--- src/rtl/uart_receive.sv ---
// -----------------------------------------------------------------------------
// uart_receive
//   8N1 UART receiver (LSB first, idle-high line). Bit timing comes from an
//   external oversampled tick enable. A received byte is held in rx_data with
//   rda set, along with framing/overrun (and optionally parity) status. A
//   read_en strobe consumes the byte and clears the status flags.
//
//   Optional build macro: UART_RX_PARITY_EN
//     When defined, a parity bit (even parity) is expected between the last
//     data bit and the stop bit, and parity_err reports a mismatch.
//     When undefined, frames are 8N1 and parity_err is tied to 0.
//
// Parameters:
//   OVERSAMPLE  - rx_tick pulses per bit period (even, >= 4)
//   SYNC_STAGES - flops in the rxd synchronizer (>= 2)
//
// Ports:
//   clk         in   system clock
//   rst_n       in   asynchronous active-low reset
//   rx_tick     in   one-clk enable pulse at OVERSAMPLE x baud rate
//   rxd         in   asynchronous serial input, idle high
//   read_en     in   consumer strobe; pops the held byte and clears status
//   rx_data     out  last received byte
//   rda         out  receive data available
//   framing_err out  stop bit sampled low on the held byte
//   overrun_err out  a byte was overwritten before being read
//   parity_err  out  parity mismatch on the held byte (0 without the macro)
// -----------------------------------------------------------------------------
module uart_receive #(
  parameter int OVERSAMPLE  = 16,
  parameter int SYNC_STAGES = 2
) (
  input  logic       clk,
  input  logic       rst_n,
  input  logic       rx_tick,
  input  logic       rxd,
  input  logic       read_en,
  output logic [7:0] rx_data,
  output logic       rda,
  output logic       framing_err,
  output logic       overrun_err,
  output logic       parity_err
);

  localparam int TW = (OVERSAMPLE > 1) ? $clog2(OVERSAMPLE) : 1;
  // Last tick index of half a bit (start-bit centre) and of a full bit.
  localparam logic [TW-1:0] HALF_LAST = TW'(OVERSAMPLE / 2 - 1);
  localparam logic [TW-1:0] FULL_LAST = TW'(OVERSAMPLE - 1);

  typedef enum logic [2:0] {
    S_IDLE,
    S_START,
    S_DATA,
    S_PARITY,
    S_STOP,
    S_BREAK
  } state_t;

  state_t                 state_q, state_d;
  logic [TW-1:0]          tick_q, tick_d;
  logic [2:0]             bit_q, bit_d;
  logic [SYNC_STAGES-1:0] sync_q, sync_d;
  logic [7:0]             shift_q, shift_d;
  logic [7:0]             rx_data_q, rx_data_d;
  logic                   rda_q, rda_d;
  logic                   fe_q, fe_d;
  logic                   oe_q, oe_d;
`ifdef UART_RX_PARITY_EN
  logic                   par_bit_q, par_bit_d;
  logic                   pe_q, pe_d;
`endif

  logic rxd_s;
  logic complete;

  assign rxd_s = sync_q[SYNC_STAGES-1];

  always_comb begin
    state_d   = state_q;
    tick_d    = tick_q;
    bit_d     = bit_q;
    shift_d   = shift_q;
    rx_data_d = rx_data_q;
    rda_d     = rda_q;
    fe_d      = fe_q;
    oe_d      = oe_q;
`ifdef UART_RX_PARITY_EN
    par_bit_d = par_bit_q;
    pe_d      = pe_q;
`endif
    complete  = 1'b0;

    // rxd enters at bit 0 and emerges as rxd_s at the top bit.
    sync_d = {sync_q[SYNC_STAGES-2:0], rxd};

    // Consumer read. A completion on the same edge overrides these below,
    // so the new frame's status wins.
    if (read_en && rda_q) begin
      rda_d = 1'b0;
      fe_d  = 1'b0;
      oe_d  = 1'b0;
`ifdef UART_RX_PARITY_EN
      pe_d  = 1'b0;
`endif
    end

    case (state_q)
      S_IDLE: begin
        // Level-detect the start bit; ticks are not counted here.
        if (!rxd_s) begin
          state_d = S_START;
          tick_d  = '0;
        end
      end

      S_START: begin
        if (rx_tick) begin
          if (tick_q == HALF_LAST) begin
            tick_d  = '0;
            bit_d   = 3'd0;
            // High at the start-bit centre means a glitch, not a frame.
            state_d = rxd_s ? S_IDLE : S_DATA;
          end else begin
            tick_d = tick_q + 1'b1;
          end
        end
      end

      S_DATA: begin
        if (rx_tick) begin
          if (tick_q == FULL_LAST) begin
            tick_d  = '0;
            // Right shift: the first (LSB) bit ends up at bit 0 after eight.
            shift_d = {rxd_s, shift_q[7:1]};
            bit_d   = bit_q + 3'd1;
            if (bit_q == 3'd7) begin
`ifdef UART_RX_PARITY_EN
              state_d = S_PARITY;
`else
              state_d = S_STOP;
`endif
            end
          end else begin
            tick_d = tick_q + 1'b1;
          end
        end
      end

`ifdef UART_RX_PARITY_EN
      S_PARITY: begin
        if (rx_tick) begin
          if (tick_q == FULL_LAST) begin
            tick_d    = '0;
            par_bit_d = rxd_s;
            state_d   = S_STOP;
          end else begin
            tick_d = tick_q + 1'b1;
          end
        end
      end
`endif

      S_STOP: begin
        if (rx_tick) begin
          if (tick_q == FULL_LAST) begin
            tick_d   = '0;
            complete = 1'b1;
            // A low stop bit may be a break; wait for the line to recover
            // so a held-low line cannot look like a stream of start bits.
            state_d  = rxd_s ? S_IDLE : S_BREAK;
          end else begin
            tick_d = tick_q + 1'b1;
          end
        end
      end

      S_BREAK: begin
        if (rxd_s) begin
          state_d = S_IDLE;
          tick_d  = '0;
        end
      end

      default: begin
        state_d = S_IDLE;
        tick_d  = '0;
      end
    endcase

    if (complete) begin
      rx_data_d = shift_q;
      rda_d     = 1'b1;
      fe_d      = ~rxd_s;
      // Overrun only when the held byte is lost unread; a simultaneous read
      // has already cleared oe_d above.
      if (rda_q && !read_en) begin
        oe_d = 1'b1;
      end
`ifdef UART_RX_PARITY_EN
      pe_d = ^{shift_q, par_bit_q};
`endif
    end
  end

  always_ff @(posedge clk or negedge rst_n) begin
    if (!rst_n) begin
      state_q   <= S_IDLE;
      tick_q    <= '0;
      bit_q     <= 3'd0;
      sync_q    <= '1;
      shift_q   <= 8'h00;
      rx_data_q <= 8'h00;
      rda_q     <= 1'b0;
      fe_q      <= 1'b0;
      oe_q      <= 1'b0;
`ifdef UART_RX_PARITY_EN
      par_bit_q <= 1'b0;
      pe_q      <= 1'b0;
`endif
    end else begin
      state_q   <= state_d;
      tick_q    <= tick_d;
      bit_q     <= bit_d;
      sync_q    <= sync_d;
      shift_q   <= shift_d;
      rx_data_q <= rx_data_d;
      rda_q     <= rda_d;
      fe_q      <= fe_d;
      oe_q      <= oe_d;
`ifdef UART_RX_PARITY_EN
      par_bit_q <= par_bit_d;
      pe_q      <= pe_d;
`endif
    end
  end

  assign rx_data     = rx_data_q;
  assign rda         = rda_q;
  assign framing_err = fe_q;
  assign overrun_err = oe_q;
`ifdef UART_RX_PARITY_EN
  assign parity_err  = pe_q;
`else
  assign parity_err  = 1'b0;
`endif

endmodule

--- config.mk ---
export PLATFORM = asap7
export DESIGN_NAME = uart_receive
export DESIGN_NICKNAME = d
export VERILOG_FILES = /design/src/rtl/uart_receive.sv
export SDC_FILE = /design/constraint.sdc
export NUM_CORES = 1
export LEC_CHECK = 0
export BUFFER_PORTS_ARGS = -buffer_cell BUFx2_ASAP7_75t_R
export CAP_MARGIN = 20
export CORE_MARGIN = 1
export CORE_UTILIZATION = 40
export CORNER = WC
export CTS_CLUSTER_SIZE = 12
export DETAILED_ROUTE_END_ITERATION = 8
export PLACE_DENSITY = 0.64
export SLEW_MARGIN = 10
export SYNTH_ARGS = -nofsm -noshare
export SYNTH_HDL_FRONTEND = slang
export SYNTH_SLANG_ARGS = --single-unit
--- constraint.sdc ---
# times in ps, capacitances in fF
create_clock -name clk -period 810 [get_ports clk]
set_input_delay 81 -clock clk [delete_from_list [all_inputs] [get_ports clk]]
set_output_delay 81 -clock clk [all_outputs]
set_load 1 [all_outputs]
==> flow_metrics.tcl, run 1 <==
set metrics [dict create \
    status "finished clean" \
    synthSimpleGateAreaFrac 0.192 \
    cts_tree "done" \
    clk_path_buf_depth 2 \
    crit_arrival_ps 542 \
    seqCellArea_sq_um 11.8 \
    ys_warn_count 1 \
    maxCapViolCount 0 \
    r2r-start "tick_q[0]" \
    drc 0 \
    required_ps 857 \
    syn_area_sq_um 23.3 \
    cts_max_level 2 \
    fin_setup_tns_ps 0 \
    dp.cells 248 \
    slew_headroom 0.198 \
    cts_resized 0 \
    synth_xor_area_frac 0.00689 \
    grt_usage 0.0519 \
    gp_congestion 0.548 \
    ys.flop_type "DFFASRHQNx1" \
    vias 1491 \
    synth_cell_type_count 27 \
    layout.nets 207 \
    grt_pass1_vias 1372 \
    path_clk_slew_ps 49 \
    initial_core_util 0.422 \
    hold_path.class "input pin to register" \
    setup_viol 0 \
    ff2ff_path_depth 5 \
    clk_latency_ps 76 \
    hold_ws_ps 23.1 \
    area_growth_pct 16.9 \
    core_sq_um 55.1 \
    rsz0062_at_grt "no" \
    finalMaxSlewViolations 0 \
    worstPathMaxFanout 20 \
    synth-adder-area-share 0 \
    grt-ovfl-total 0 \
    post-route-period-util 0.611 \
    synth_common_cells "31 x DFFASRHQNx1, 22 x INVx1, 14 x NAND2x1" \
    drtIter0Drc 29 \
    place_hpwl_um 263 \
    final_hold_viol_count 0 \
    crit_type "register to register" \
    synth_top_area_frac 0.505 \
    postCtsHoldBufs 1 \
    fin_crit_ps 495 \
    p_leak_nw 272 \
    clockRootBuffer "BUFx2" \
    r2r_end "overrun_err" \
    r2r_slack_ps 315 \
    startpoint_type "register" \
    cts_buffers 5 \
    synth_most_common_cell "DFFASRHQNx1" \
    clock_sinks 31 \
    syn_avg_cell_area_sq_um 0.147 \
    synth-compound-area-share 0.211 \
    synth_seq_cells 31 \
    n_fill_cell 301 \
    synth_comb_area_leader "compound AO/OA/AOI/OAI gates" \
    layout-drive-gt1-share 0.266 \
    ys_top_cells_by_area "DFFASRHQNx1 50%, OA21x2 5.7%, NAND2x1 5.3%" \
    yosys.area.top_type "DFFASRHQNx1" \
    drt_pass1_iterations 2 \
    diodes 0 \
    die_w_um 9.63 \
    critPathCaptureType "register" \
    fin_area_sq_um 27.2 \
    io_buffer_count 15 \
    yosysSeqAreaShare 0.505 \
    design.die.area_sq_um 92.7 \
    fin_cells 257 \
    worst_pin_slew_ps 257 \
    crit_path_start "tick_q[0]" \
    postRouteAntennaNets 0 \
    grt_pass1_wl_um 609 \
    cts_setup_buffers 0 \
    dpl_cell_area_sq_um 26.3 \
    p_per_area_nw_per_um2 3070 \
    wirelength_um 355 \
    crit_end "overrun_err" \
    fin_worst_skew_ps 8.55 \
    die_h_um 9.63 \
    vdd_drop_max_v 0.000570 \
    viasPerCell 5.80 \
    avgRoutedWirePerCell_um 1.38 \
    ys_async_sr_fraction 1.00 \
    grt_max_degree 32 \
    std_cell_rows 27 \
    synth_cells 158 \
    fmax_mhz 2020 \
    multi_input_area_sq_um 9.55 \
    io-pin-count 17 \
]
-- worst max-delay path, cell delays in order (launching register included) --
cell         delay [ps]
DFFASRHQNx1         130
NOR3x1               38
AND2x2               43
AND5x1              162
AO21x1               61
OA21x2               32
-- metal layers --
metal | wire length (um) | up-vias | GRT usage
M7 | 0 | - | 0
M6 | 0 | 0 | 0
M5 | 8 | 0 | 0.0156
M4 | 32 | 10 | 0.0240
M3 | 175 | 68 | 0.102
M2 | 138 | 833 | 0.112
M1 | - | 580 | -
-- logic make-up (layout without fill, tap and decap cells) --
family | after synthesis | count (layout)
flip-flops | 31 | 31
AO/OA/AOI/OAI | 45 | 45
XOR/XNOR | 1 | 1
buffers and inverters | 31 | 46
other | 2 | 32
AND/OR/NAND/NOR | 48 | 48
-- cell type report --
class	count	share of cell area
timing repair buffer	16	0.0428
multi-input combinational	94	0.351
tie	32	0.0514
inverter	22	0.0354
tap	54	0.0578
sequential	31	0.432
clock inverter	1	0.00268
clock buffer	7	0.0273
-- power breakdown --
group          total (mW)  switching, mW  internal, mW
clock network      0.0247         0.0121        0.0126
logic              0.0257         0.0132        0.0123
registers          0.0332        0.00471        0.0284
total              0.0836         0.0300        0.0533
-- cells in the final DEF (no fill, tap or decap) --
cell and instances:
OR2x2 1, INVx1 22, AOI221x1 1, OR3x1 6
AO21x1 11, NAND2x1 14, AO221x1 3, AOI21x1 7
OA211x2 4, OAI21x1 6, BUFx2 21, INVx3 1
TIEHIx1 31, NOR3x1 1, BUFx10 1, BUFx8 1
OR2x6 1, XOR2x2 1, AND5x1 1, OA21x2 13
DFFASRHQNx1 31, TIELOx1 1, OR5x1 1, AND3x1 6
NOR2x1 3, AND2x2 10, AND4x1 4
-- how the worst min path moves through the flow --
stage          slack [ps]         to      start  depth (start not counted)
2_1_floorplan          38  sync_q[0]      rst_n                          0
3_3_place_gp           70  sync_q[1]  sync_q[0]                          1
3_5_place_dp           70  sync_q[1]  sync_q[0]                          1
4_1_cts                22  sync_q[0]        rxd                          2
5_1_grt                16  sync_q[0]        rxd                          2
6_report               23  sync_q[0]        rxd                          2
-- sequential cells by signal, summed over array words and instances (netlist names) --
| name | flops |
|---|---|
| sync_q | 2 |
| framing_err | 1 |
| shift_q | 8 |
| rx_data | 8 |
| bit_q | 3 |
| tick_q | 4 |
| state_q | 3 |
| rda | 1 |
| overrun_err | 1 |
-- stage by stage --
step / util / total power, mW / setup slack [ps]
floorplan: - / 0.0556 / 365
global placement: 0.478 / 0.0583 / 328
detailed placement: 0.478 / 0.0591 / 320
CTS: 0.494 / 0.0836 / 314
global route: 0.494 / 0.0867 / 296
finish: 0.494 / 0.0836 / 315
Note: power is estimated with default switching activity, not from simulation.
==> run 2: changes to the inputs <==
- clock period: 810 -> 500 ps (I/O delays scaled with it)
==> run 2 against run 1 <==
Highest routed layer unchanged. Worst hold slack lost 20 ps. Maximum frequency grew 9.3%. Flip-flop and latch count is the same. Critical endpoint is now shift_q[7]. Utilization grew 0.42 points. Final cell count grew 1.2%. Power grew 62%.
==> flow_metrics.tcl, run 2 (synthesized netlist as in run 1, its figures left out) <==
set metrics [dict create \
    status "finished clean" \
    slew_headroom 0.341 \
    clock_sinks 31 \
    rsz0062_at_grt "no" \
    drc 0 \
    clk_path_buf_depth 2 \
    core_sq_um 55.1 \
    grt_max_degree 32 \
    wl_m2_um 143 \
    critPathCaptureType "register" \
    vias 1539 \
    wirelength_um 358 \
    crit_arrival_ps 501 \
    hold_path.class "input pin to async pin" \
    cts_buffers 5 \
    grt_usage 0.0511 \
    wl_m3_um 172 \
    r2r_end "shift_q[7]" \
    clk_latency_ps 76 \
    crit_slowest_cell "DFFASRHQNx1" \
    fin_cells 260 \
    fin_worst_skew_ps 8.02 \
    dpl_cell_area_sq_um 26.5 \
    area_growth_pct 17.9 \
    r2r_slack_ps 47 \
    setup_viol 0 \
    drt_pass1_iterations 2 \
    path_clk_slew_ps 48 \
    io_buffer_count 15 \
    clockRootBuffer "BUFx2" \
    layout-drive-gt1-share 0.277 \
    cts_tree "done" \
    die_h_um 9.63 \
    grt_pass1_vias 1351 \
    crit_type "register to register" \
    dr.max_layer_used "M5" \
    fin_crit_ps 453 \
    max_stage_delay_ps 132 \
    layout.nets 210 \
    post-route-period-util 0.906 \
    die_w_um 9.63 \
    maxCapViolCount 0 \
    gp_congestion 0.504 \
    grt-ovfl-total 0 \
    fin_area_sq_um 27.5 \
    cts_max_level 2 \
    std_cell_rows 27 \
    place_hpwl_um 261 \
    io-pin-count 17 \
    cts_setup_buffers 0 \
    design.die.area_sq_um 92.7 \
    final_hold_viol_count 0 \
    required_ps 548 \
    avgRoutedWirePerCell_um 1.38 \
    cp_cell_sequence "OR3x1, OR5x1, OR2x6, NAND2x1, OA21x2" \
    final_cell_mix "31 x DFFASRHQNx1, 31 x TIEHIx1, 23 x BUFx2" \
    r2r-start "tick_q[0]" \
    grt_pass1_wl_um 599 \
    fin_setup_tns_ps 0 \
    p_leak_nw 277 \
    worstPathMaxFanout 11 \
    p_per_area_nw_per_um2 4930 \
    postRouteAntennaNets 0 \
    drtIter0Drc 23 \
    diodes 0 \
    dp.cells 250 \
    fmax_mhz 2210 \
    ff2ff_path_depth 5 \
    vdd_drop_max_v 0.00136 \
    finalMaxSlewViolations 0 \
    viasPerCell 5.92 \
    worst_pin_slew_ps 211 \
    wl_m4_um 32 \
    initial_core_util 0.422 \
    power.total_uw 135 \
    startpoint_type "register" \
]
## run 2: changes by cell type in the layout (fill, tap and decap cells not counted)
cell	before	now
BUFx3	0	1
BUFx2	21	23
## run 2: how the worst max path moves through the flow
stage	startpoint	cells past startpoint	to
finish	tick_q[0]	5	shift_q[7]
global route	tick_q[0]	5	shift_q[7]
CTS	tick_q[0]	5	shift_q[7]
detailed placement	tick_q[0]	5	shift_q[7]
global placement	tick_q[0]	5	shift_q[7]
floorplan	tick_q[0]	7	bit_q[0]
## run 2: cell type report
| type | count | area [sq um] |
|---|---|---|
| fillers | 299 | 27.7 |
| flip-flops and latches | 31 | 11.8 |
| multi-input cells | 94 | 9.55 |
| well taps | 54 | 1.57 |
| repair buffers | 19 | 1.40 |
| tie cells | 32 | 1.40 |
| inverters | 22 | 0.962 |
| clock buffers | 7 | 0.744 |
| clock inverters | 1 | 0.0729 |
## run 2: what timing repair did
| action | 4_1_cts | 5_1_grt |
|---|---|---|
| gates resized for setup | 0 | 0 |
| endpoints found under the hold margin | 1 | 0 |
| hold buffers | 2 | 0 |
## run 2: critical path, delay by kind of cell, from the launching register on
kind,cells,cell delay (ps)
simple gates,4,259
flops,1,132
compound gates,1,34
## run 2: stage by stage
| step | hold slack [ps] | util | setup slack, ps |
|---|---|---|---|
| floorplan | 7.16 | - | 55.2 |
| detailed placement | 56.9 | 0.481 | 57.3 |
| CTS | 6.07 | 0.498 | 49.3 |
| global route | 3.54 | 0.498 | 42.5 |
| global placement | 57.1 | 0.481 | 65.6 |
| finish | 2.77 | 0.498 | 46.9 |
## run 2: power breakdown
| part | internal [mW] | total (mW) | switching [mW] |
|---|---|---|---|
| combinational | 0.0201 | 0.0424 | 0.0221 |
| clock | 0.0204 | 0.0399 | 0.0195 |
| sequential | 0.0460 | 0.0532 | 0.00709 |
| total | 0.0865 | 0.135 | 0.0486 |
## run 2: layer usage
metal	global-route usage	vias to the layer above
M6	0	0
M2	0.115	851
M7	0	-
M1	-	586
M3	0.0969	85
M5	0.0180	0
M4	0.0217	17
==> run 3: changes to the inputs <==
- BUFFER_PORTS_ARGS: -buffer_cell BUFx2_ASAP7_75t_R -> not set
- CAP_MARGIN: 20 -> not set
- DONT_BUFFER_PORTS: not set -> 1
- PLACE_DENSITY: 0.64 -> 0.62
==> run 3 against run 2 <==
Non-clock buffer count decreased by 12. Largest cell class unchanged. Via count fell by 4.1%. Global-route usage grew 0.16 points. Maximum frequency rose by 0.66%. Critical path depth unchanged.
==> flow_metrics.tcl, run 3 (synthesized netlist as in run 1, its figures left out) <==
set metrics [dict create \
    fin_worst_skew_ps 8.07 \
    post-route-period-util 0.900 \
    crit_buf_inv 0 \
    cts_tree "done" \
    critPathCaptureType "register" \
    layout-drive-gt1-share 0.232 \
    switchingPower_uw 50.3 \
    die_h_um 9.63 \
    power_frac_comb 0.317 \
    clk_latency_ps 78 \
    clockRootBuffer "BUFx2" \
    wirelength_um 366 \
    fin_crit_ps 450 \
    worst_pin_slew_ps 212 \
    grt_usage 0.0527 \
    pwr-share-seq 0.400 \
    worstPathMaxFanout 11 \
    critPathTopFamily "simple AND/OR/NAND/NOR gates" \
    vias 1476 \
    gp_congestion 0.532 \
    cp_cell_sequence "OR3x1, OR5x1, OR2x6, NAND2x1, OA21x2" \
    crit_arrival_ps 502 \
    postCtsHoldBufs 5 \
    cts_max_level 2 \
    core_sq_um 55.1 \
    path_clk_slew_ps 53 \
    hold_path.class "input pin to async pin" \
    grt_pass1_wl_um 603 \
    slew_headroom 0.338 \
    drc 0 \
    dpl_cell_area_sq_um 25.4 \
    p_per_area_nw_per_um2 5010 \
    std_cell_rows 27 \
    wl_m3_um 176 \
    internal_power_uw 82.3 \
    status "finished clean" \
    r2r-start "tick_q[0]" \
    io_buffer_count 0 \
    startpoint_type "register" \
    clock_sinks 31 \
    cts_buffers 5 \
    grt-ovfl-total 0 \
    crit_type "register to register" \
    place_hpwl_um 267 \
    fmax_mhz 2220 \
    multi_input_area_sq_um 9.55 \
    layout.nets 198 \
    crit_slowest_cell "DFFASRHQNx1" \
    n_fill_cell 298 \
    rsz0062_at_grt "no" \
    setup_viol 0 \
    grt_pass1_vias 1327 \
    required_ps 552 \
    cts_resized 0 \
    maxCapViolCount 0 \
    wl_m2_um 145 \
    drt_pass1_iterations 3 \
    die_w_um 9.63 \
    fin_area_sq_um 26.5 \
    initial_core_util 0.422 \
    grt_max_degree 32 \
    diodes 0 \
    cts_setup_buffers 0 \
    crit_path_start "tick_q[0]" \
    postRouteAntennaNets 0 \
    viasPerCell 5.95 \
    p_leak_nw 251 \
    wl_m4_um 33 \
    io-pin-count 17 \
    final_hold_viol_count 0 \
    avgRoutedWirePerCell_um 1.48 \
    fin_setup_tns_ps 0 \
    clk_path_buf_depth 2 \
    swShare 0.378 \
    vdd_drop_max_v 0.00104 \
    drtIter0Drc 30 \
    area_growth_pct 13.8 \
    final_cell_mix "31 x DFFASRHQNx1, 31 x TIEHIx1, 22 x INVx1" \
    design.die.area_sq_um 92.7 \
    seqCellArea_sq_um 11.8 \
    max_stage_delay_ps 132 \
    finalMaxSlewViolations 0 \
    clockPowerShare 0.284 \
]
==> run 3: cell count changes in the layout (fill, tap and decap cells not counted) <==
cell / change
BUFx8: -1
BUFx2: -12
INVx5: +1
==> run 3: routing by layer <==
metal,part of all wire,up-vias,GRT usage
M5,0.027,0,0.0175
M1,-,562,-
M7,0,-,0
M6,0,0,0
M4,0.090,13,0.0217
M2,0.40,825,0.121
M3,0.48,76,0.0986
==> run 3: worst paths after layout <==
kind,to,cells past startpoint,slack (ps)
worst max-delay path,shift_q[7],5,50
worst min-delay path,shift_q[4],1,1
worst max register to register,shift_q[7],5,50
worst min register to register,sync_q[1],1,68
max in group asynchronous,sync_q[1],1,396
min in group clk,rda,3,6
==> run 3: layout make-up <==
| type | count | area share |
|---|---|---|
| Inverter | 22 | 0.0363 |
| Multi-Input combinational cell | 94 | 0.360 |
| Tap cell | 54 | 0.0594 |
| Clock buffer | 6 | 0.0215 |
| Sequential cell | 31 | 0.443 |
| Timing Repair Buffer | 7 | 0.0198 |
| Clock inverter | 2 | 0.00660 |
| Tie cell | 32 | 0.0528 |
==> run 3: per-stage QoR <==
step / hold slack [ps] / std cells / power [mW] / util / setup slack (ps)
4_1_cts: 3.35 / 248 / 0.133 / 0.481 / 52.7
3_3_place_gp: 12.0 / 235 / 0.0930 / 0.461 / 65.5
6_report: 1.06 / 248 / 0.133 / 0.481 / 49.9
2_1_floorplan: 7.16 / 188 / 0.0900 / - / 55.2
3_5_place_dp: 12.5 / 235 / 0.0942 / 0.461 / 59.0
5_1_grt: 2.87 / 248 / 0.137 / 0.481 / 46.4
==> run 3: power groups by stage <==
stage	logic (mW)	registers (mW)	clock network (mW)
after floorplan	0.0375	0.0524	0
after global placement	0.0389	0.0540	0
after detailed placement	0.0398	0.0544	0
after CTS	0.0416	0.0530	0.0383
after global routing	0.0441	0.0535	0.0398
final	0.0421	0.0531	0.0377
==> run 3: worst reg2reg max path: stages, from the launching register on <==
cell         delay (ps)
DFFASRHQNx1         132
OR3x1                64
OR5x1               110
OR2x6                65
NAND2x1              21
OA21x2               34
